===== config.mk =====
export PLATFORM = ihp-sg13g2
export DESIGN_NAME = spi_obi_bridge
export DESIGN_NICKNAME = d
export VERILOG_FILES = /design/src/rtl/spi_obi_bridge.sv
export SDC_FILE = /design/constraint.sdc
export NUM_CORES = 1
export LEC_CHECK = 0
export ABC_AREA = 1
export BUFFER_PORTS_ARGS = -buffer_cell sg13g2_buf_1
export CAP_MARGIN = 20
export CORE_MARGIN = 24
export CORE_UTILIZATION = 40
export CTS_BUF_LIST = sg13g2_buf_8
export DETAILED_ROUTE_END_ITERATION = 7
export PLACE_DENSITY = 0.59
export SYNTH_ARGS = -nofsm -noshare
export SYNTH_HDL_FRONTEND = slang
export SYNTH_SLANG_ARGS = --single-unit

===== constraint.sdc =====
create_clock -name clk_i -period 4.3 [get_ports clk_i]
set_clock_uncertainty 0.2 [all_clocks]
set_input_delay 0.43 -clock clk_i [delete_from_list [all_inputs] [get_ports clk_i]]
set_output_delay 0.43 -clock clk_i [all_outputs]
set_load 0.05 [all_outputs]

===== src/rtl/spi_obi_bridge.sv =====
// SPI mode-0 target that turns host frames into single-word OBI bus transactions.
// The SPI pins are oversampled in the clk_i domain, so SCK must stay at or below clk_i/8.
`timescale 1ns/1ps
module spi_obi_bridge #(
    parameter int unsigned SYNC_STAGES = 2,
    parameter int unsigned DUMMY_BITS  = 8,
    parameter logic [31:0] ID_CODE     = 32'h5E71_0001
) (
    input  logic        clk_i,
    input  logic        rst_ni,
    input  logic        spi_sck_i,
    input  logic        spi_cs_ni,
    input  logic        spi_sdi_i,
    output logic        spi_sdo_o,
    output logic        spi_sdo_oe_o,
    output logic        obi_req_o,
    input  logic        obi_gnt_i,
    input  logic        obi_rvalid_i,
    output logic [31:0] obi_addr_o,
    output logic        obi_we_o,
    output logic [3:0]  obi_be_o,
    output logic [31:0] obi_wdata_o,
    input  logic [31:0] obi_rdata_i
);
    localparam int unsigned MAX_BITS = (DUMMY_BITS > 32) ? DUMMY_BITS : 32;
    localparam int unsigned CNT_W    = $clog2(MAX_BITS + 1);

    typedef enum logic [3:0] {
        F_IDLE, F_CMD, F_ADDR_WR, F_ADDR_RD, F_WDATA, F_DUMMY,
        F_RDATA, F_STATUS, F_ID, F_DONE, F_IGNORE
    } frame_state_e;
    typedef enum logic [1:0] {B_IDLE, B_REQ, B_RESP} bus_state_e;

    logic [SYNC_STAGES-1:0] sck_sync_reg, cs_sync_reg, sdi_sync_reg;
    logic                   sck_prev_reg;
    frame_state_e           f_state_reg, f_state_next;
    bus_state_e             b_state_reg, b_state_next;
    logic [CNT_W-1:0]       bit_cnt_reg;
    logic [31:0]            rx_reg, tx_reg, rdata_reg;
    logic [31:2]            addr_reg, bus_addr_reg, slot_addr_reg;
    logic [31:0]            bus_wdata_reg, slot_wdata_reg;
    logic                   bus_we_reg, slot_we_reg, slot_valid_reg;
    logic                   bus_live_reg, slot_live_reg, rdata_ok_reg, late_reg;

    logic        sck_s, cs_s, sdi_s, sck_rise, sck_fall;
    logic [31:0] rx_word, tx_val;
    logic        cnt_clr, cnt_inc, tx_load, addr_save, post_wr, post_rd;
    logic        rd_late, rd_drop, clr_late, post, launch_slot, launch_post, bus_busy;
    logic        set_late, out_field;
    logic [31:2] post_addr;

    assign sck_s     = sck_sync_reg[SYNC_STAGES-1];
    assign cs_s      = cs_sync_reg[SYNC_STAGES-1];
    assign sdi_s     = sdi_sync_reg[SYNC_STAGES-1];
    assign sck_rise  = sck_s & ~sck_prev_reg;
    assign sck_fall  = ~sck_s & sck_prev_reg;
    assign rx_word   = {rx_reg[30:0], sdi_s};
    assign post      = post_wr | post_rd;
    assign post_addr = post_rd ? rx_word[31:2] : addr_reg;
    assign bus_busy  = (b_state_reg != B_IDLE) | slot_valid_reg;
    assign out_field = (f_state_reg == F_RDATA) | (f_state_reg == F_ID) | (f_state_reg == F_STATUS);
    // A post that neither launches nor lands in an empty slot overwrites a pending one.
    assign set_late  = rd_late | (post & ~launch_post & slot_valid_reg & ~launch_slot);

    assign spi_sdo_o    = tx_reg[31];
    assign spi_sdo_oe_o = ~cs_s;
    assign obi_req_o    = (b_state_reg == B_REQ);
    assign obi_be_o     = obi_req_o ? 4'hF : 4'h0;
    assign obi_addr_o   = {bus_addr_reg, 2'b00};
    assign obi_we_o     = bus_we_reg;
    assign obi_wdata_o  = bus_wdata_reg;

    always_comb begin
        f_state_next = f_state_reg;
        cnt_clr   = 1'b0;
        cnt_inc   = 1'b0;
        tx_load   = 1'b0;
        tx_val    = '0;
        addr_save = 1'b0;
        post_wr   = 1'b0;
        post_rd   = 1'b0;
        rd_late   = 1'b0;
        rd_drop   = 1'b0;
        clr_late  = 1'b0;
        if (cs_s) begin
            f_state_next = F_IDLE;
            cnt_clr      = 1'b1;
            tx_load      = 1'b1;
        end else if (f_state_reg == F_IDLE) begin
            f_state_next = F_CMD;
            cnt_clr      = 1'b1;
        end else if (sck_rise) begin
            cnt_inc = 1'b1;
            case (f_state_reg)
                F_CMD: if (bit_cnt_reg == CNT_W'(7)) begin
                    cnt_clr = 1'b1;
                    tx_load = 1'b1;
                    case (rx_word[7:0])
                        8'h02: f_state_next = F_ADDR_WR;
                        8'h03: f_state_next = F_ADDR_RD;
                        8'h05: begin
                            f_state_next = F_STATUS;
                            tx_val = {6'b0, late_reg, bus_busy, 24'h0};
                        end
                        8'h9F: begin
                            f_state_next = F_ID;
                            tx_val = ID_CODE;
                        end
                        default: f_state_next = F_IGNORE;
                    endcase
                end
                F_ADDR_WR: if (bit_cnt_reg == CNT_W'(31)) begin
                    cnt_clr      = 1'b1;
                    addr_save    = 1'b1;
                    f_state_next = F_WDATA;
                end
                F_ADDR_RD: if (bit_cnt_reg == CNT_W'(31)) begin
                    cnt_clr      = 1'b1;
                    post_rd      = 1'b1;
                    f_state_next = F_DUMMY;
                end
                F_WDATA: if (bit_cnt_reg == CNT_W'(31)) begin
                    cnt_clr      = 1'b1;
                    post_wr      = 1'b1;
                    f_state_next = F_DONE;
                end
                F_DUMMY: if (bit_cnt_reg == CNT_W'(DUMMY_BITS - 1)) begin
                    cnt_clr      = 1'b1;
                    tx_load      = 1'b1;
                    rd_drop      = 1'b1;
                    f_state_next = F_RDATA;
                    if (rdata_ok_reg) begin
                        tx_val = rdata_reg;
                    end else begin
                        tx_val  = '1;
                        rd_late = 1'b1;
                    end
                end
                F_RDATA, F_ID: if (bit_cnt_reg == CNT_W'(31)) begin
                    cnt_clr      = 1'b1;
                    tx_load      = 1'b1;
                    f_state_next = F_DONE;
                end
                F_STATUS: if (bit_cnt_reg == CNT_W'(7)) begin
                    cnt_clr      = 1'b1;
                    tx_load      = 1'b1;
                    clr_late     = 1'b1;
                    f_state_next = F_DONE;
                end
                default: cnt_inc = 1'b0;
            endcase
        end
    end

    always_comb begin
        b_state_next = b_state_reg;
        launch_slot  = 1'b0;
        launch_post  = 1'b0;
        case (b_state_reg)
            B_IDLE: begin
                if (slot_valid_reg) begin
                    launch_slot  = 1'b1;
                    b_state_next = B_REQ;
                end else if (post) begin
                    launch_post  = 1'b1;
                    b_state_next = B_REQ;
                end
            end
            B_REQ:   if (obi_gnt_i) b_state_next = B_RESP;
            B_RESP:  if (obi_rvalid_i) b_state_next = B_IDLE;
            default: b_state_next = B_IDLE;
        endcase
    end

    always_ff @(posedge clk_i or negedge rst_ni) begin
        if (!rst_ni) begin
            sck_sync_reg <= '0;
            cs_sync_reg  <= '1;
            sdi_sync_reg <= '0;
            sck_prev_reg <= 1'b0;
            f_state_reg  <= F_IDLE;
            bit_cnt_reg  <= '0;
            rx_reg       <= '0;
            tx_reg       <= '0;
            addr_reg     <= '0;
            late_reg     <= 1'b0;
        end else begin
            sck_sync_reg <= {sck_sync_reg[SYNC_STAGES-2:0], spi_sck_i};
            cs_sync_reg  <= {cs_sync_reg[SYNC_STAGES-2:0], spi_cs_ni};
            sdi_sync_reg <= {sdi_sync_reg[SYNC_STAGES-2:0], spi_sdi_i};
            sck_prev_reg <= sck_s;
            f_state_reg  <= f_state_next;
            if (cnt_clr)      bit_cnt_reg <= '0;
            else if (cnt_inc) bit_cnt_reg <= bit_cnt_reg + CNT_W'(1);
            if (sck_rise && !cs_s) rx_reg <= rx_word;
            // The first bit of an output field is already on sdo; shift only after it was sampled.
            if (tx_load)                                     tx_reg <= tx_val;
            else if (sck_fall && out_field && bit_cnt_reg != '0) tx_reg <= {tx_reg[30:0], 1'b0};
            if (addr_save) addr_reg <= rx_word[31:2];
            if (set_late)      late_reg <= 1'b1;
            else if (clr_late) late_reg <= 1'b0;
        end
    end

    always_ff @(posedge clk_i or negedge rst_ni) begin
        if (!rst_ni) begin
            b_state_reg    <= B_IDLE;
            bus_addr_reg   <= '0;
            bus_we_reg     <= 1'b0;
            bus_wdata_reg  <= '0;
            slot_addr_reg  <= '0;
            slot_we_reg    <= 1'b0;
            slot_wdata_reg <= '0;
            slot_valid_reg <= 1'b0;
            bus_live_reg   <= 1'b0;
            slot_live_reg  <= 1'b0;
            rdata_reg      <= '0;
            rdata_ok_reg   <= 1'b0;
        end else begin
            b_state_reg <= b_state_next;
            if (launch_slot) begin
                bus_addr_reg  <= slot_addr_reg;
                bus_we_reg    <= slot_we_reg;
                bus_wdata_reg <= slot_wdata_reg;
            end else if (launch_post) begin
                bus_addr_reg  <= post_addr;
                bus_we_reg    <= post_wr;
                bus_wdata_reg <= post_wr ? rx_word : 32'h0;
            end
            if (post && !launch_post) begin
                slot_valid_reg <= 1'b1;
                slot_addr_reg  <= post_addr;
                slot_we_reg    <= post_wr;
                slot_wdata_reg <= post_wr ? rx_word : 32'h0;
                slot_live_reg  <= post_rd;
            end else if (launch_slot) begin
                slot_valid_reg <= 1'b0;
            end
            // Only the read belonging to the current frame may deliver data; stale responses are dropped.
            if (b_state_reg == B_RESP && obi_rvalid_i) begin
                bus_live_reg <= 1'b0;
                if (bus_live_reg) begin
                    rdata_reg    <= obi_rdata_i;
                    rdata_ok_reg <= 1'b1;
                end
            end
            if (launch_slot)      bus_live_reg <= slot_live_reg;
            else if (launch_post) bus_live_reg <= post_rd;
            if (post_rd) begin
                rdata_ok_reg <= 1'b0;
                if (!launch_post) bus_live_reg <= 1'b0;
            end
            if (rd_drop) begin
                bus_live_reg  <= 1'b0;
                slot_live_reg <= 1'b0;
            end
        end
    end
endmodule


# Yosys cells after proc, flatten, opt, wreduce, memory -nomap -nowiden
# Index checks and enable logic that the tools add are counted.
# word_totals
inputBits	39
reg_bits	275
out_inout_bits	72
elab_cells	190
# op_classes
addsub	1
eq_ne	25
bitwise_logic	15
muxes	97
n_reduce_logical	30
# ops
cell	n
32-bit 2-to-1 mux	10
30-bit 2-to-1 mux	3
32-bit one-hot mux with 2 select lines	1
31-bit one-hot mux with 2 select lines	1
1-bit 2-to-1 mux	60
4-bit 2-to-1 mux	10
31-bit 2-to-1 mux	1
4-bit one-hot mux with 6 select lines	1
2-bit nonzero test	9
4-bit by 3-bit equality test with 1-bit output (second input constant)	4
8-bit by 2-bit equality test with 1-bit output (second input constant)	2
4-bit inequality test (second input constant)	4
4-bit one-hot mux with 4 select lines	1
6-bit 2-to-1 mux	2
4-bit by 2-bit equality test with 1-bit output (second input constant)	2
8-bit by 3-bit equality test with 1-bit output (second input constant)	1
8-bit equality test (second input constant)	1
2-bit 2-to-1 mux	4
8-bit AND reduction	1
8-bit nonzero test	1
8-bit OR reduction	1
6-bit by 1-bit adder with 6-bit output (second input constant)	1
6-bit by 3-bit equality test with 1-bit output (second input constant)	1
6-bit by 5-bit equality test with 1-bit output (second input constant)	1
25 further kinds	45

# Logic depth before layout (Yosys ltp)
# Gate-level depths: netlist of the first run.
# depth
word_depth	16
depth_mapped	14

# Worst setup path before layout of the first run
# No wires, ideal clock.
# synth_timing
path_type	register -> register
start	reg cs_sync_reg[1]
end	reg bus_addr_reg[10] (netlist bit)
setup_time_ns	0.126
n_path_buf	4
path_slack_ns	2.733
stages_incl_launch_ff	14
t_arrival_ns	1.240
cell_sequence	dfrbpq_1 > buf_1 > nand2_2 > nor3_2 > nand2_1 > buf_4 > nand2_2 > nand2_2 > nand2_2 > buf_8 > inv_8 > buf_16 > nand2_1 > nand3_1
# synth_between
elab_chain_cells	6
word_cells_on_any_way	10
# synth_rtl
item	line	source
start, declared	34	logic [SYNC_STAGES-1:0] sck_sync_reg, cs_sync_reg, sdi_sync_reg;
start signal, assigned	189	cs_sync_reg <= {cs_sync_reg[SYNC_STAGES-2:0], spi_cs_ni};
1-bit 2-to-1 mux	85	if (cs_s) begin
1-bit bitwise OR	58	assign post = post_wr | post_rd;
1-bit 2-to-1 mux	164	end else if (post) begin
1-bit 2-to-1 mux	161	if (slot_valid_reg) begin
1-bit 2-to-1 mux	159	case (b_state_reg)
2-bit nonzero test (no source line)	-	
end signal, assigned	222	bus_addr_reg <= slot_addr_reg;
end signal, assigned	226	bus_addr_reg <= post_addr;
end, declared	40	logic [31:2] addr_reg, bus_addr_reg, slot_addr_reg;
# Several ways; a longest one is shown, not always the timed one. The select of a mux whose other input is x is not followed.
# A chain may end at the register's enable or synchronous reset.

# Worst setup path in the final report of the first run
# layout_timing
start	reg b_state_reg[1]
end	reg bus_wdata_reg[10], in the netlist obi_wdata_o[10]
# layout_between
elab_chain_cells	3
word_cells_on_any_way	5
# layout_rtl
item	line	source
start, declared	37	bus_state_e b_state_reg, b_state_next;
start signal, assigned	220	b_state_reg <= b_state_next;
2-bit logical NOT *	159	
1-bit 2-to-1 mux	159	
32-bit 2-to-1 mux / 2-bit nonzero test (equally long branches)	-	
end signal, assigned	224	bus_wdata_reg <= slot_wdata_reg;
end signal, assigned	228	bus_wdata_reg <= post_wr ? rx_word : 32'h0;
end, declared	41	logic [31:0] bus_wdata_reg, slot_wdata_reg;
# Every way passes the cells marked *; elsewhere a longest branch is shown, timed or not.

==> flow_results.org, run 1 <==
** Outcome
- Run status :: completed

** Setup path
- Critical Path Fanout Max :: 8
- Cell type group with the largest total delay on the critical path :: buffers and inverters
- Required time of the critical path :: 4260 ps
- Cell-by-cell trace of the critical path :: nor2_1, inv_1, nor2_1, inv_1, buf_1, buf_1, buf_1, buf_1, buf_1, o21ai_1, nand2_1, o21ai_1
- Across all register-to-register paths, the minimum setup slack is 2020 ps.
- The largest single stage delay on the critical path is 290 ps.
- By instance count, the cell type seen most on the critical path is sg13g2_buf_1.
- Slowest-stage cell, CP :: sg13g2_nor2_1
- Arrival time worst endpoint :: 2240 ps
- Type of destination of the critical path :: flip-flop
- The critical path is of the flip-flop to flip-flop type.
- STA classifies the critical path startpoint as a flip-flop.
- Together, buffers and inverters on the worst path number 7.

** Pwr
- Cell area power density :: 209.8 nW/µm²
- In this run the static leakage power is 2.127 µW.
- Peak ir drop on the vdd network :: 0.006900 V
- Post-layout total power :: 5351 µW

** Layout
- Layout-stage area growth over the synthesis result :: 7.956%
- For this run, the share of the core covered by cells in the final layout is 44.10%.
- Ratio of cells with drive above 1 in the final layout :: 4.840%
- 0 antenna diodes ended up in the layout.
- After the last flow step, the layout net total stands at 1687.
- Highest-count cells in the layout ignoring fill and taps :: sg13g2_nand2_1, sg13g2_dfrbpq_1, sg13g2_buf_1
- Leading cell type in the layout, fill and taps excluded :: sg13g2_nand2_1
- Once layout is done, the placed cells without fillers occupy 25510 µm².

** STA
- For the final routed database, the setup TNS stands at 0 ps.
- Setup violations remaining at the end of the flow were counted as 0.
- Setup repair after global routing left no endpoint under its margin.
- Timing would allow up to 438.0 MHz.
- In the finished design, the share of the clock period the worst path needs comes to 53.10%.
- The count of final hold-check violations was 0.
- Fin. max-slew vios :: 0
- Transition time at the pin with the least slew margin :: 521.0 ps
- The max-fanout violation count came to 0.
- In this run the tightest slew margin relative to its limit is 79.22%.
- Worst hold margin :: 7.010 ps
- Post-route minimum period :: 2283 ps

** Logic synthesis
- In this run the cell area of the synthesized design comes to 23630 µm².
- Number of synthesized register bits :: 275
- Leading area contributor after synthesis :: sg13g2_dfrbpq_1
- After technology mapping, the gate count stands at 1427.
- Of the post-synthesis cell area, the dominant cell type holds 57.02%.
- Sequential cell area fraction in the yosys report :: 57.02%
- Sorting the synthesized cells by area gives the leading types as sg13g2_dfrbpq_1, sg13g2_o21ai_1, sg13g2_nand2_1, sg13g2_nand3_1, sg13g2_inv_1.
- Warning count from the yosys run :: 1
- The number of different library cells used by synthesis comes to 29.
- In this run the mean area of a mapped cell was 16.56 µm².

** Routing
- Count of antenna-violating nets left after detailed routing :: 0
- Number of DRC markers after the initial detailed-route iteration :: 389
- Initial DRT Pass Iterations :: 6
- Per-cell via count in the routed design :: 5.851
- Dividing the detail-routed wire length by the instance count gives 24.92 µm.
- For this block, the routed nets add up to 41200 µm of wire.
- In the routed design, unresolved DRC markers number 0.
- The final route contains 9672 vias.

** Floorplanning
- The design received a total of 0 well taps at floorplan.
- The initial utilization of the core area, before any placement, comes to 40.85%.
- During I/O placement, the number of pins put on the boundary was 111.
- The die is 291.0 µm wide.
- Placement row count :: 63
- The die covers 84700 µm².
- Std-Cell Core Area :: 57840 µm²
- DIE HEIGHT :: 291.0 µm

** Clock tree
- After clock tree synthesis, the clock-pin slew on the worst setup and hold paths is 30 ps.
- CTS tree :: built
- Clock tree synthesis found a total of 275 sinks.
- After clock tree synthesis, the setup repair step added 0 buffers.
- Insertion delay of the later-clocked pin in the worst-skew pair :: 300 ps
- TritonCTS buffer count :: 44
- CTS H-tree lvls :: 3
- Maximum clock path buffer count :: 3
- The tree is rooted in a sg13g2_buf_8.

** GRT
- Global-route total usage across every layer :: 6.320%
- First-pass GRT wire length :: 64720 µm
- Total gr overflow :: 0
- The via count of the first global-routing pass came to 10126.
- Maximum number of pins on one net before global-route repair :: 9
- The number of antenna violations at the first check in global routing is 0.

** Place
- Half-perimeter wire length of the detailed placement result :: 31760 µm
- Once placement finished, the instance area stood at 24250 µm².
- Global placer's final weighted congestion :: 0.5238
- Port Buffer Count :: 108

** Worst hold path
- In this run the worst hold path is classified as flip-flop to flip-flop.

** Job
- Count of max-cap constraint violations :: 0
## worst reg2reg max path: stages (launching register included)
cell and delay (ps):
sg13g2_dfrbpq_1 180, sg13g2_nor2_1 120, sg13g2_inv_1 80, sg13g2_nor2_1 290, sg13g2_inv_1 110, sg13g2_buf_1 190
sg13g2_buf_1 200, sg13g2_buf_1 140, sg13g2_buf_1 160, sg13g2_buf_1 180, sg13g2_o21ai_1 170, sg13g2_nand2_1 80
sg13g2_o21ai_1 40
## power by group
group,switching [µW],internal [µW]
Combinational,169,82.7
Clock,659,857
Sequential,40.6,3540
## metrics by stage
step / instances / worst slack [ps]
floorplan: 1428 / 2733
CTS: 1653 / 2037
global placement: 1598 / 2098
global route: 1653 / 1864
finish: 1653 / 2017
detailed placement: 1598 / 2060
## final cells by class
class,instances,area (µm²)
Multi-Input combinational cell,887,7898
Sequential cell,275,13470
Clock inverter,1,7.258
Clock buffer,50,1179
Fill cell,3507,32330
Tie cell,2,14.52
Inverter,173,974.3
Timing Repair Buffer,265,1961
## synth_stat cells
cell type / number
sg13g2_a21oi_1: 52
sg13g2_a221oi_1: 1
sg13g2_buf_1: 39
sg13g2_buf_16: 2
sg13g2_buf_2: 16
sg13g2_buf_4: 5
sg13g2_buf_8: 29
sg13g2_dfrbpq_1: 275
sg13g2_inv_1: 165
sg13g2_inv_2: 5
sg13g2_inv_4: 2
sg13g2_inv_8: 1
sg13g2_mux2_1: 49
sg13g2_nand2_1: 276
sg13g2_nand2_2: 11
sg13g2_nand2b_1: 6
sg13g2_nand3_1: 116
sg13g2_nand3b_1: 1
sg13g2_nand4_1: 1
sg13g2_nor2_1: 84
sg13g2_nor2_2: 7
sg13g2_nor2b_1: 37
sg13g2_nor2b_2: 1
sg13g2_nor3_1: 5
sg13g2_nor3_2: 1
sg13g2_o21ai_1: 237
sg13g2_or2_1: 1
sg13g2_tielo: 1
sg13g2_xnor2_1: 1
## cells by family after synthesis
logic type                synth area share [%]
xor gates and xnor gates               0.06143
buffers and inverters                    9.522
AOI/OAI and AO/OA                        11.16
muxes                                    3.763
and+or+nand+nor                          18.45
DFF                                      57.02
other                                  0.03072
## worst paths after layout
check,from,end,cells past startpoint
setup / recovery,b_state_reg[1],obi_wdata_o[10],12
hold / removal,sck_sync_reg[1],sck_prev_reg,0
setup reg to reg,b_state_reg[1],obi_wdata_o[10],12
hold reg to reg,sck_sync_reg[1],sck_prev_reg,0
max in group asynchronous,rst_ni,bus_addr_reg[8],6
min in group asynchronous,rst_ni,rdata_reg[19],1
## per-layer routing
layer | track usage (%) | wire length (µm) | vias to the layer above
Metal1 | - | - | 5240
Metal2 | 14.94 | 21640 | 4373
Metal3 | 10.73 | 19240 | 59
Metal4 | 0 | 307 | 0
Metal5 | 0 | 0 | -
## timing repair
item,CTS,global route
hold buffers,4,0
endpoints found under the hold margin,4,0
gates resized for setup,0,0
No activity file was read; power rests on OpenSTA's default activity.
==> run 2, diff against run 1 <==
ABC_AREA = 0   (was 1)
PLACE_DENSITY = 0.61   (was 0.59)
clock period = 1.9 ns   (was 4.3 ns; I/O delays follow)
==> run 2 against run 1 <==
Combinational power grew 150%. First-iteration DRC count decreased by 7.7%. Highest routed layer is now Metal5. Critical endpoint is now slot_addr_reg[23]. Wire length up 5.4%.
==> flow_results.org, run 2 <==
** Layout
- The number of nets in the finished design came to 1581 (was 1687).
- Multi-input combinational cell area :: 7526 µm² (was 7898 µm²)
- Seq. cell area :: 13470 µm² (unchanged)
- Fillers :: 3364 (was 3507)
- The layout overhead on the synthesized area came to 13.09% (was 7.956%).
- The most frequent standard cell in the layout excluding fill and tap cells is sg13g2_buf_1 (was sg13g2_nand2_1).
- Antenna diodes :: 0 (unchanged)
- Ratio of cells with drive above 1 in the final layout :: 6.723% (was 4.840%)
- Highest-count cells in the layout ignoring fill and taps: sg13g2_buf_1, sg13g2_dfrbpq_1, sg13g2_inv_1 (was sg13g2_nand2_1, sg13g2_dfrbpq_1, sg13g2_buf_1).

** Place
- The total of buffers placed on input and output ports came to 108 (unchanged).
- Global placer's final weighted congestion :: 0.5031 (was 0.5238)
- DP Worst Slack :: 96.66 ps (was 2060 ps)
- The post-detailed-placement half-perimeter wirelength is 32830 µm (was 31760 µm).

** Outcome
- Run status :: completed (unchanged)

** Clock tree
- The CTS tree was built (unchanged).
- The TritonCTS buffer count came to 44 (unchanged).
- The buffer levels on the longest clock path is 3 (unchanged).
- The register clock-pin slew on the reported worst setup and hold paths came to 30 ps (about the same).
- CTS H-tree lvls :: 3 (unchanged)
- Clock Root Buffer :: sg13g2_buf_8 (unchanged)
- The clock network latency to the later pin of the worst-skew pair was 290 ps (was 300 ps).
- The number of sinks driven by the clock tree is 275 (unchanged).

** STA
- The worst relative slew slack is 86.90% (was 79.22%).
- Worst hold margin :: 39.21 ps (was 7.010 ps)
- The final setup violation count was 0 (unchanged).
- The slew at the pin with the worst max-slew slack is 328.4 ps (was 521.0 ps).
- The share of the clock period used by the worst path was 91.90% (was 53.10%).
- The max-slew violation count was 0 (unchanged).
- The count of final hold-check violations was 0 (unchanged).
- Pins over their fanout limit :: 0 (unchanged)
- The maximum achievable frequency is 572.7 MHz (was 438.0 MHz).
- Setup slack of the critical path after layout :: 154.0 ps (was 2017 ps)
- Post-route minimum period :: 1746 ps (was 2283 ps)

** Logic synthesis
- Leading area contributor after synthesis :: sg13g2_dfrbpq_1 (unchanged)
- Cell area after synthesis :: 23220 µm² (was 23630 µm²)
- The most frequent cell after synthesis is sg13g2_dfrbpq_1 (was sg13g2_nand2_1).
- The dominant synthesized flop cell is sg13g2_dfrbpq_1 (unchanged).
- Synth area leaders :: sg13g2_dfrbpq_1, sg13g2_mux2_1, sg13g2_a221oi_1, sg13g2_inv_1, sg13g2_a22oi_1 (was sg13g2_dfrbpq_1, sg13g2_o21ai_1, sg13g2_nand2_1, sg13g2_nand3_1, sg13g2_inv_1)
- Warning count from the yosys run :: 1 (unchanged)
- The sequential share of the synthesized area was 58.03% (was 57.02%).
- The number of distinct library cell variants in the gate-level netlist after synthesis is 32 (was 29).
- Top cell type's share of synthesized area :: 58.03% (was 57.02%)
- The mean instance size in the synthesized netlist came to 18.20 µm² (was 16.56 µm²).
- Commonest cells in the synthesized netlist: sg13g2_dfrbpq_1, sg13g2_inv_1, sg13g2_mux2_1, sg13g2_buf_1, sg13g2_nor2_1 (was sg13g2_nand2_1, sg13g2_dfrbpq_1, sg13g2_o21ai_1, sg13g2_inv_1, sg13g2_nand3_1).
- Number of synthesized register bits :: 275 (unchanged)
- Cell count after synthesis :: 1276 (was 1427)

** Routing
- Total Metal4 wirelength after detailed routing :: 799 µm (was 307 µm)
- Sum of Metal3 wire segment lengths after detailed routing :: 19890 µm (was 19240 µm)
- Routed length per placed instance :: 28.08 µm (was 24.92 µm)
- The number of iterations in the first detailed-routing pass came to 4 (was 6).
- The length of routed wiring on Metal2 is 22710 µm (was 21640 µm).
- The total detailed-routing wirelength came to 43430 µm (was 41200 µm).
- Count of antenna-violating nets left after detailed routing :: 0 (unchanged)
- The number of design-rule violations left by the first detailed-router iteration is 359 (was 389).
- The number of vias after detailed routing is 9782 (was 9672).
- The count of unresolved DRC violations after routing was 0 (unchanged).
- Per-cell via count in the routed design :: 6.323 (was 5.851)

** Setup path
- The buffer and inverter count on the worst path is 3 (was 7).
- Arrival time worst endpoint :: 1690 ps (was 2240 ps)
- The cell at the slowest stage of the critical path is sg13g2_or4_1 (was sg13g2_nor2_1).
- The critical path capture point type was a flip-flop (unchanged).
- Cell-by-cell trace of the critical path :: nand3_1, or4_1, or4_1, buf_4, buf_4, buf_1, o21ai_1 (was nor2_1, inv_1, nor2_1, inv_1, buf_1, buf_1, buf_1, buf_1, buf_1, o21ai_1, nand2_1, o21ai_1)
- Critical Path Source Type :: flip-flop (unchanged)
- Type of the worst setup path :: flip-flop to flip-flop (unchanged)
- Cell type group with the largest total delay on the critical path :: simple AND/OR/NAND/NOR gates (was buffers and inverters)
- The highest fanout seen on the critical path came to 8 (unchanged).
- Largest stage delay on the critical path :: 310 ps (was 290 ps)
- The required time at the worst-slack endpoint was 1840 ps (was 4260 ps).

** GRT
- Global-route total usage across every layer :: 6.734% (was 6.320%)
- Total gr overflow :: 0 (unchanged)
- The largest net degree at the start of global routing was 9 (unchanged).
- Vias in the first global route :: 10224 (was 10126)
- Initial antenna violation count :: 0 (unchanged)
- The wire length of the first global-routing pass was 68570 µm (was 64720 µm).

** Floorplanning
- Die width :: 288.9 µm (was 291.0 µm)
- The placeable core region is 57270 µm² (was 57840 µm²).
- The boundary pin count was 111 (unchanged).
- The effective utilization at floorplan was 40.54% (was 40.85%).
- Tap cell instance count :: 0 (unchanged)
- The number of cell rows is 63 (unchanged).
- DIE HEIGHT :: 288.9 µm (was 291.0 µm)
- The full die area is 83480 µm² (was 84700 µm²).

** Job
- Count of max-cap constraint violations :: 0 (unchanged)

** Pwr
- Cell area power density :: 463.3 nW/µm² (was 209.8 nW/µm²)
- The worst voltage drop across the vdd grid came to 0.01096 V (was 0.006900 V).
- The leakage component of the power is 2.073 µW (was 2.127 µW).

** Worst hold path
- Class of the worst hold path :: primary input to async pin (was flip-flop to flip-flop)
## run 2: repair_timing
action / in CTS / in global routing
endpoints found under the hold margin: 40 / 0
hold buffers: 40 / 0
endpoints found under the setup margin: 0 / 41
resized for setup: 0 / 9
setup buffers: 0 / 2
## run 2: per-layer routing
| layer | GRT usage (%) | up-vias | share of wire (%) |
|---|---|---|---|
| Metal1 | - | 5104 | - |
| Metal2 | 16.15 | 4545 | 52 |
| Metal3 | 11.22 | 130 | 46 |
| Metal4 | 0.05610 | 3 | 1.8 |
| Metal5 | 0 | - | 0.090 |
## run 2: worst paths after layout
check | startpoint | endpoint | slack [ps] | cells after the start
min | rst_ni | bus_addr_reg[26] | 40 | 2
max reg2reg | bit_cnt_reg[0] | slot_addr_reg[23] | 150 | 7
min reg2reg | sck_sync_reg[1] | sck_prev_reg | 40 | 0
min in group clk_i | sck_sync_reg[1] | sck_prev_reg | 40 | 0
max in group asynchronous | rst_ni | slot_wdata_reg[2] | 940 | 4
max | bit_cnt_reg[0] | slot_addr_reg[23] | 150 | 7
## run 2: cells by family (layout without fill, tap and decap cells)
family | after synthesis | in the layout | synth area share, %
compound gates | 280 | 280 | 13.07
xor+xnor | 8 | 8 | 0.5002
buf+inv | 311 | 581 | 9.582
flops | 275 | 275 | 58.03
mux | 93 | 93 | 7.268
other cells | 1 | 2 | 0.03126
simple gates | 308 | 308 | 11.52
## run 2: area by class of cell
class	instances	area share, %
multi-input combinational	689	28.66
clock buffer	50	4.491
tie	2	0.05528
sequential	275	51.31
timing repair buffer	363	12.00
inverter	167	3.462
clock inverter	1	0.02764
## run 2: where the power goes
group          switching [µW]  internal, µW
Combinational             350           268
Sequential               95.7          8050
Clock                    1460          1940
## run 2: per-stage QoR
| stage | TNS, ps | total power (µW) | std cells | area, µm² | utilization, % |
|---|---|---|---|---|---|
| 2_1_floorplan | 0 | 8567 | 1277 | 23230 | - |
| 4_1_cts | 0 | 12200 | 1545 | 26220 | 45.78 |
| 3_3_place_gp | 0 | 8781 | 1454 | 24380 | 42.57 |
| 5_1_grt | -1.828 | 12510 | 1547 | 26260 | 45.85 |
| 3_5_place_dp | 0 | 8790 | 1454 | 24380 | 42.57 |
| 6_report | 0 | 12170 | 1547 | 26260 | 45.85 |
==> run 3, diff against run 2 <==
PLACE_DENSITY = 0.59   (was 0.61)
clock period = 1.88 ns   (was 1.9 ns; I/O delays follow)
==> run 3 against run 2 <==
Non-clock buffer count unchanged. Count of clock-buffer cells in the layout down 1. Register-to-register slack about the same. First-iteration DRC count up 28%. Combinational power up 3%. Sequential share of layout area down 0.24 points. Utilization up 0.21 points. Global-route usage about the same. Highest routed layer unchanged.
==> flow_results.org, run 3 (synthesis results as in run 2) <==
** Job
- Count of max-cap constraint violations :: 0 (unchanged)

** STA
- Tightest slew margin relative to the limit :: 87.01% (was 86.90%)
- The post-route setup TNS came to 0 ps (unchanged).
- Worst hold margin :: 38.22 ps (was 39.21 ps)
- Final worst path period share :: 92.41% (was 91.90%)
- Number of endpoints failing setup at the final stage :: 0 (unchanged)
- Setup slack of the critical path after layout :: 142.7 ps (was 154.0 ps)
- The slew at the pin with the worst max-slew slack came to 325.8 ps (was 328.4 ps).
- The maximum achievable frequency was 575.6 MHz (was 572.7 MHz).
- Final Hold Vio Count :: 0 (unchanged)
- Pins over their fanout limit :: 0 (unchanged)
- The max-slew violation count was 0 (unchanged).
- The final period demand of the worst path was 1737 ps (was 1746 ps).
- RSZ-0062 raised after global routing :: false

** Pwr
- Leak :: 2.073 µW (about the same)
- The share of total power in the clock network was 27.6% (was 27.9%).
- Cell area power density :: 464.1 nW/µm² (was 463.3 nW/µm²)
- Switching power :: 1898 µW (was 1904 µW)
- The fraction of power spent switching nets is 15.51% (was 15.65%).
- The power share of the combinational group came to 5.2% (was 5.1%).
- Sequential group share of total power :: 67.2% (was 67.0%)
- The worst voltage drop across the vdd grid was 0.009121 V (was 0.01096 V).
- The internal power of the cells was 10340 µW (was 10260 µW).

** Clock tree
- The TritonCTS buffer count is 44 (unchanged).
- Clock-pin slew on the worst setup and hold paths :: 30 ps (about the same)
- The buffer levels on the longest clock path came to 3 (unchanged).
- The number of sinks driven by the clock tree was 275 (unchanged).
- Clock Root Buffer :: sg13g2_buf_8 (unchanged)
- Insertion delay of the later-clocked pin in the worst-skew pair :: 290 ps (about the same)
- The number of H-tree levels came to 3 (unchanged).
- CTS tree :: built (unchanged)

** Place
- The routability congestion estimate from global placement came to 0.5019 (was 0.5031).
- DP Worst Slack :: 85.38 ps (was 96.66 ps)
- Total placed cells including tap cells :: 1455 (was 1454)
- The post-place instance area was 24530 µm² (was 24380 µm²).
- Half-perimeter wire length of the detailed placement result :: 32790 µm (was 32830 µm)
- Port Buffer Count :: 108 (unchanged)

** GRT
- The wire length of the first global-routing pass is 68450 µm (was 68570 µm).
- Vias in the first global route :: 10263 (was 10224)
- The largest net degree at the start of global routing came to 9 (unchanged).
- Initial antenna violation count :: 0 (unchanged)
- Total gr overflow :: 0 (unchanged)
- Global-route total usage across every layer :: 6.739% (was 6.734%)

** Layout
- The cell area after layout came to 26380 µm² (was 26260 µm²).
- The fraction of final layout cells sized beyond drive strength 1 was 7.175% (was 6.723%).
- The number of nets in the finished design came to 1581 (unchanged).
- Highest-count cells in the layout ignoring fill and taps: sg13g2_dfrbpq_1, sg13g2_buf_1, sg13g2_inv_1 (was sg13g2_buf_1, sg13g2_dfrbpq_1, sg13g2_inv_1).
- Leading cell type in the layout, fill and taps excluded :: sg13g2_dfrbpq_1 (was sg13g2_buf_1)
- Fillers :: 3342 (was 3364)
- Non-filler cells in the finished layout :: 1547 (unchanged)
- The number of antenna diodes was 0 (unchanged).
- Layout-stage area growth over the synthesis result :: 13.61% (was 13.09%)

** Routing
- Number of design rule violations left after detail routing :: 0 (unchanged)
- The number of iterations in the first detailed-routing pass came to 4 (unchanged).
- Via count :: 9487 (was 9782)
- The length of routed wiring on Metal2 was 23140 µm (was 22710 µm).
- Total Metal4 wirelength after detailed routing :: 444 µm (was 799 µm)
- The vias per cell is 6.133 (was 6.323).
- The highest routed metal layer was Metal5 (unchanged).
- Count of antenna-violating nets left after detailed routing :: 0 (unchanged)
- The average detailed-routed wire length per instance came to 27.81 µm (was 28.08 µm).
- Total wire length :: 43020 µm (was 43430 µm)
- Sum of Metal3 wire segment lengths after detailed routing :: 19400 µm (was 19890 µm)
- The number of design-rule violations left by the first detailed-router iteration came to 460 (was 359).

** Setup path
- Arrival time worst endpoint :: 1690 ps (about the same)
- Type of the worst setup path :: flip-flop to flip-flop (unchanged)
- Largest stage delay on the critical path :: 290 ps (was 310 ps)
- The cell at the slowest stage of the critical path was sg13g2_and2_1 (was sg13g2_or4_1).
- Cell-by-cell trace of the critical path :: nand3_1, buf_1, nor4_2, and2_1, buf_1, a22oi_1, a22oi_1 (was nand3_1, or4_1, or4_1, buf_4, buf_4, buf_1, o21ai_1)
- Critical Path Source Type :: flip-flop (unchanged)
- The highest fanout seen on the critical path came to 8 (unchanged).
- Required time of the critical path :: 1830 ps (was 1840 ps)
- The critical path capture point type was a flip-flop (unchanged).

** Floorplanning
- Die ar. :: 83480 µm² (unchanged)
- The chip width was 288.9 µm (unchanged).
- The number of cell rows is 63 (unchanged).
- The height of the die was 288.9 µm (unchanged).
- The boundary pin count is 111 (unchanged).
- The number of tapcells was 0 (unchanged).
- The placeable core region is 57270 µm² (unchanged).
- The effective utilization at floorplan came to 40.54% (unchanged).

** Worst hold path
- Class of the worst hold path :: flip-flop to flip-flop (was primary input to async pin)

** Outcome
- Run status :: completed (unchanged)
-- run 3: cell count changes in the layout (fill, tap and decap cells not counted) --
cell          before  now
sg13g2_inv_2       1    0
sg13g2_inv_1     167  168
sg13g2_inv_4       0    1
sg13g2_buf_2      37   36
sg13g2_buf_1     278  270
sg13g2_buf_8      53   60
sg13g2_buf_4       5    6
-- run 3: worst max-delay path: cells and delay by family (launching register included) --
kind                   cells  cell delay, ps
flip-flops                 1             240
AND/OR/NAND/NOR            3             630
AO/OA/AOI/OAI              2             200
buffers and inverters      2             350
-- run 3: through the flow --
step / util [%] / power (µW)
global route: 46.06 / 12600
finish: 46.06 / 12240
detailed placement: 42.84 / 8890
CTS: 46.03 / 12310
global placement: 42.84 / 8879
floorplan: - / 8658
-- run 3: worst paths after layout --
| kind | start | cells after the start | slack [ps] | endpoint |
|---|---|---|---|---|
| worst max register to register | bit_cnt_reg[0] | 7 | 140 | tx_reg[21] |
| worst max-delay path | bit_cnt_reg[0] | 7 | 140 | tx_reg[21] |
| min in group asynchronous | rst_ni | 1 | 160 | bus_addr_reg[24] |
| max in group asynchronous | rst_ni | 4 | 770 | addr_reg[22] |
| worst min-delay path | sck_sync_reg[1] | 0 | 40 | sck_prev_reg |
| worst min register to register | sck_sync_reg[1] | 0 | 40 | sck_prev_reg |
-- run 3: repair_timing --
action / 4_1_cts / 5_1_grt
hold endpoints to repair: 41 / 0
setup endpoints to repair: 0 / 29
setup buffers: 0 / 1
gates resized for setup: 0 / 3
hold buffers: 40 / 0
-- run 3: layout make-up --
| type | count | area [µm²] | share of cell area (%) |
|---|---|---|---|
| clock buffers | 49 | 1156 | 4.381 |
| clock inverters | 2 | 16.33 | 0.06190 |
| inverters | 167 | 909.0 | 3.446 |
| multi-input cells | 689 | 7526 | 28.53 |
| flip-flops and latches | 275 | 13470 | 51.07 |
| tie cells | 2 | 14.52 | 0.05502 |
| repair buffers | 363 | 3286 | 12.46 |
-- run 3: layer usage --
metal   track usage [%]  vias to the layer above
Metal5                0                        -
Metal4          0.01020                        2
Metal3            11.15                       89
Metal2            16.30                     4296
Metal1                -                     5100
-- run 3: power groups by stage --
| stage | clock network (µW) | registers [µW] | logic (µW) |
|---|---|---|---|
| 4_1_cts | 3440 | 8230 | 636 |
| 6_report | 3380 | 8230 | 636 |
| 3_5_place_dp | 0 | 8310 | 582 |
| 2_1_floorplan | 0 | 8260 | 403 |
| 5_1_grt | 3660 | 8240 | 702 |
| 3_3_place_gp | 0 | 8300 | 574 |
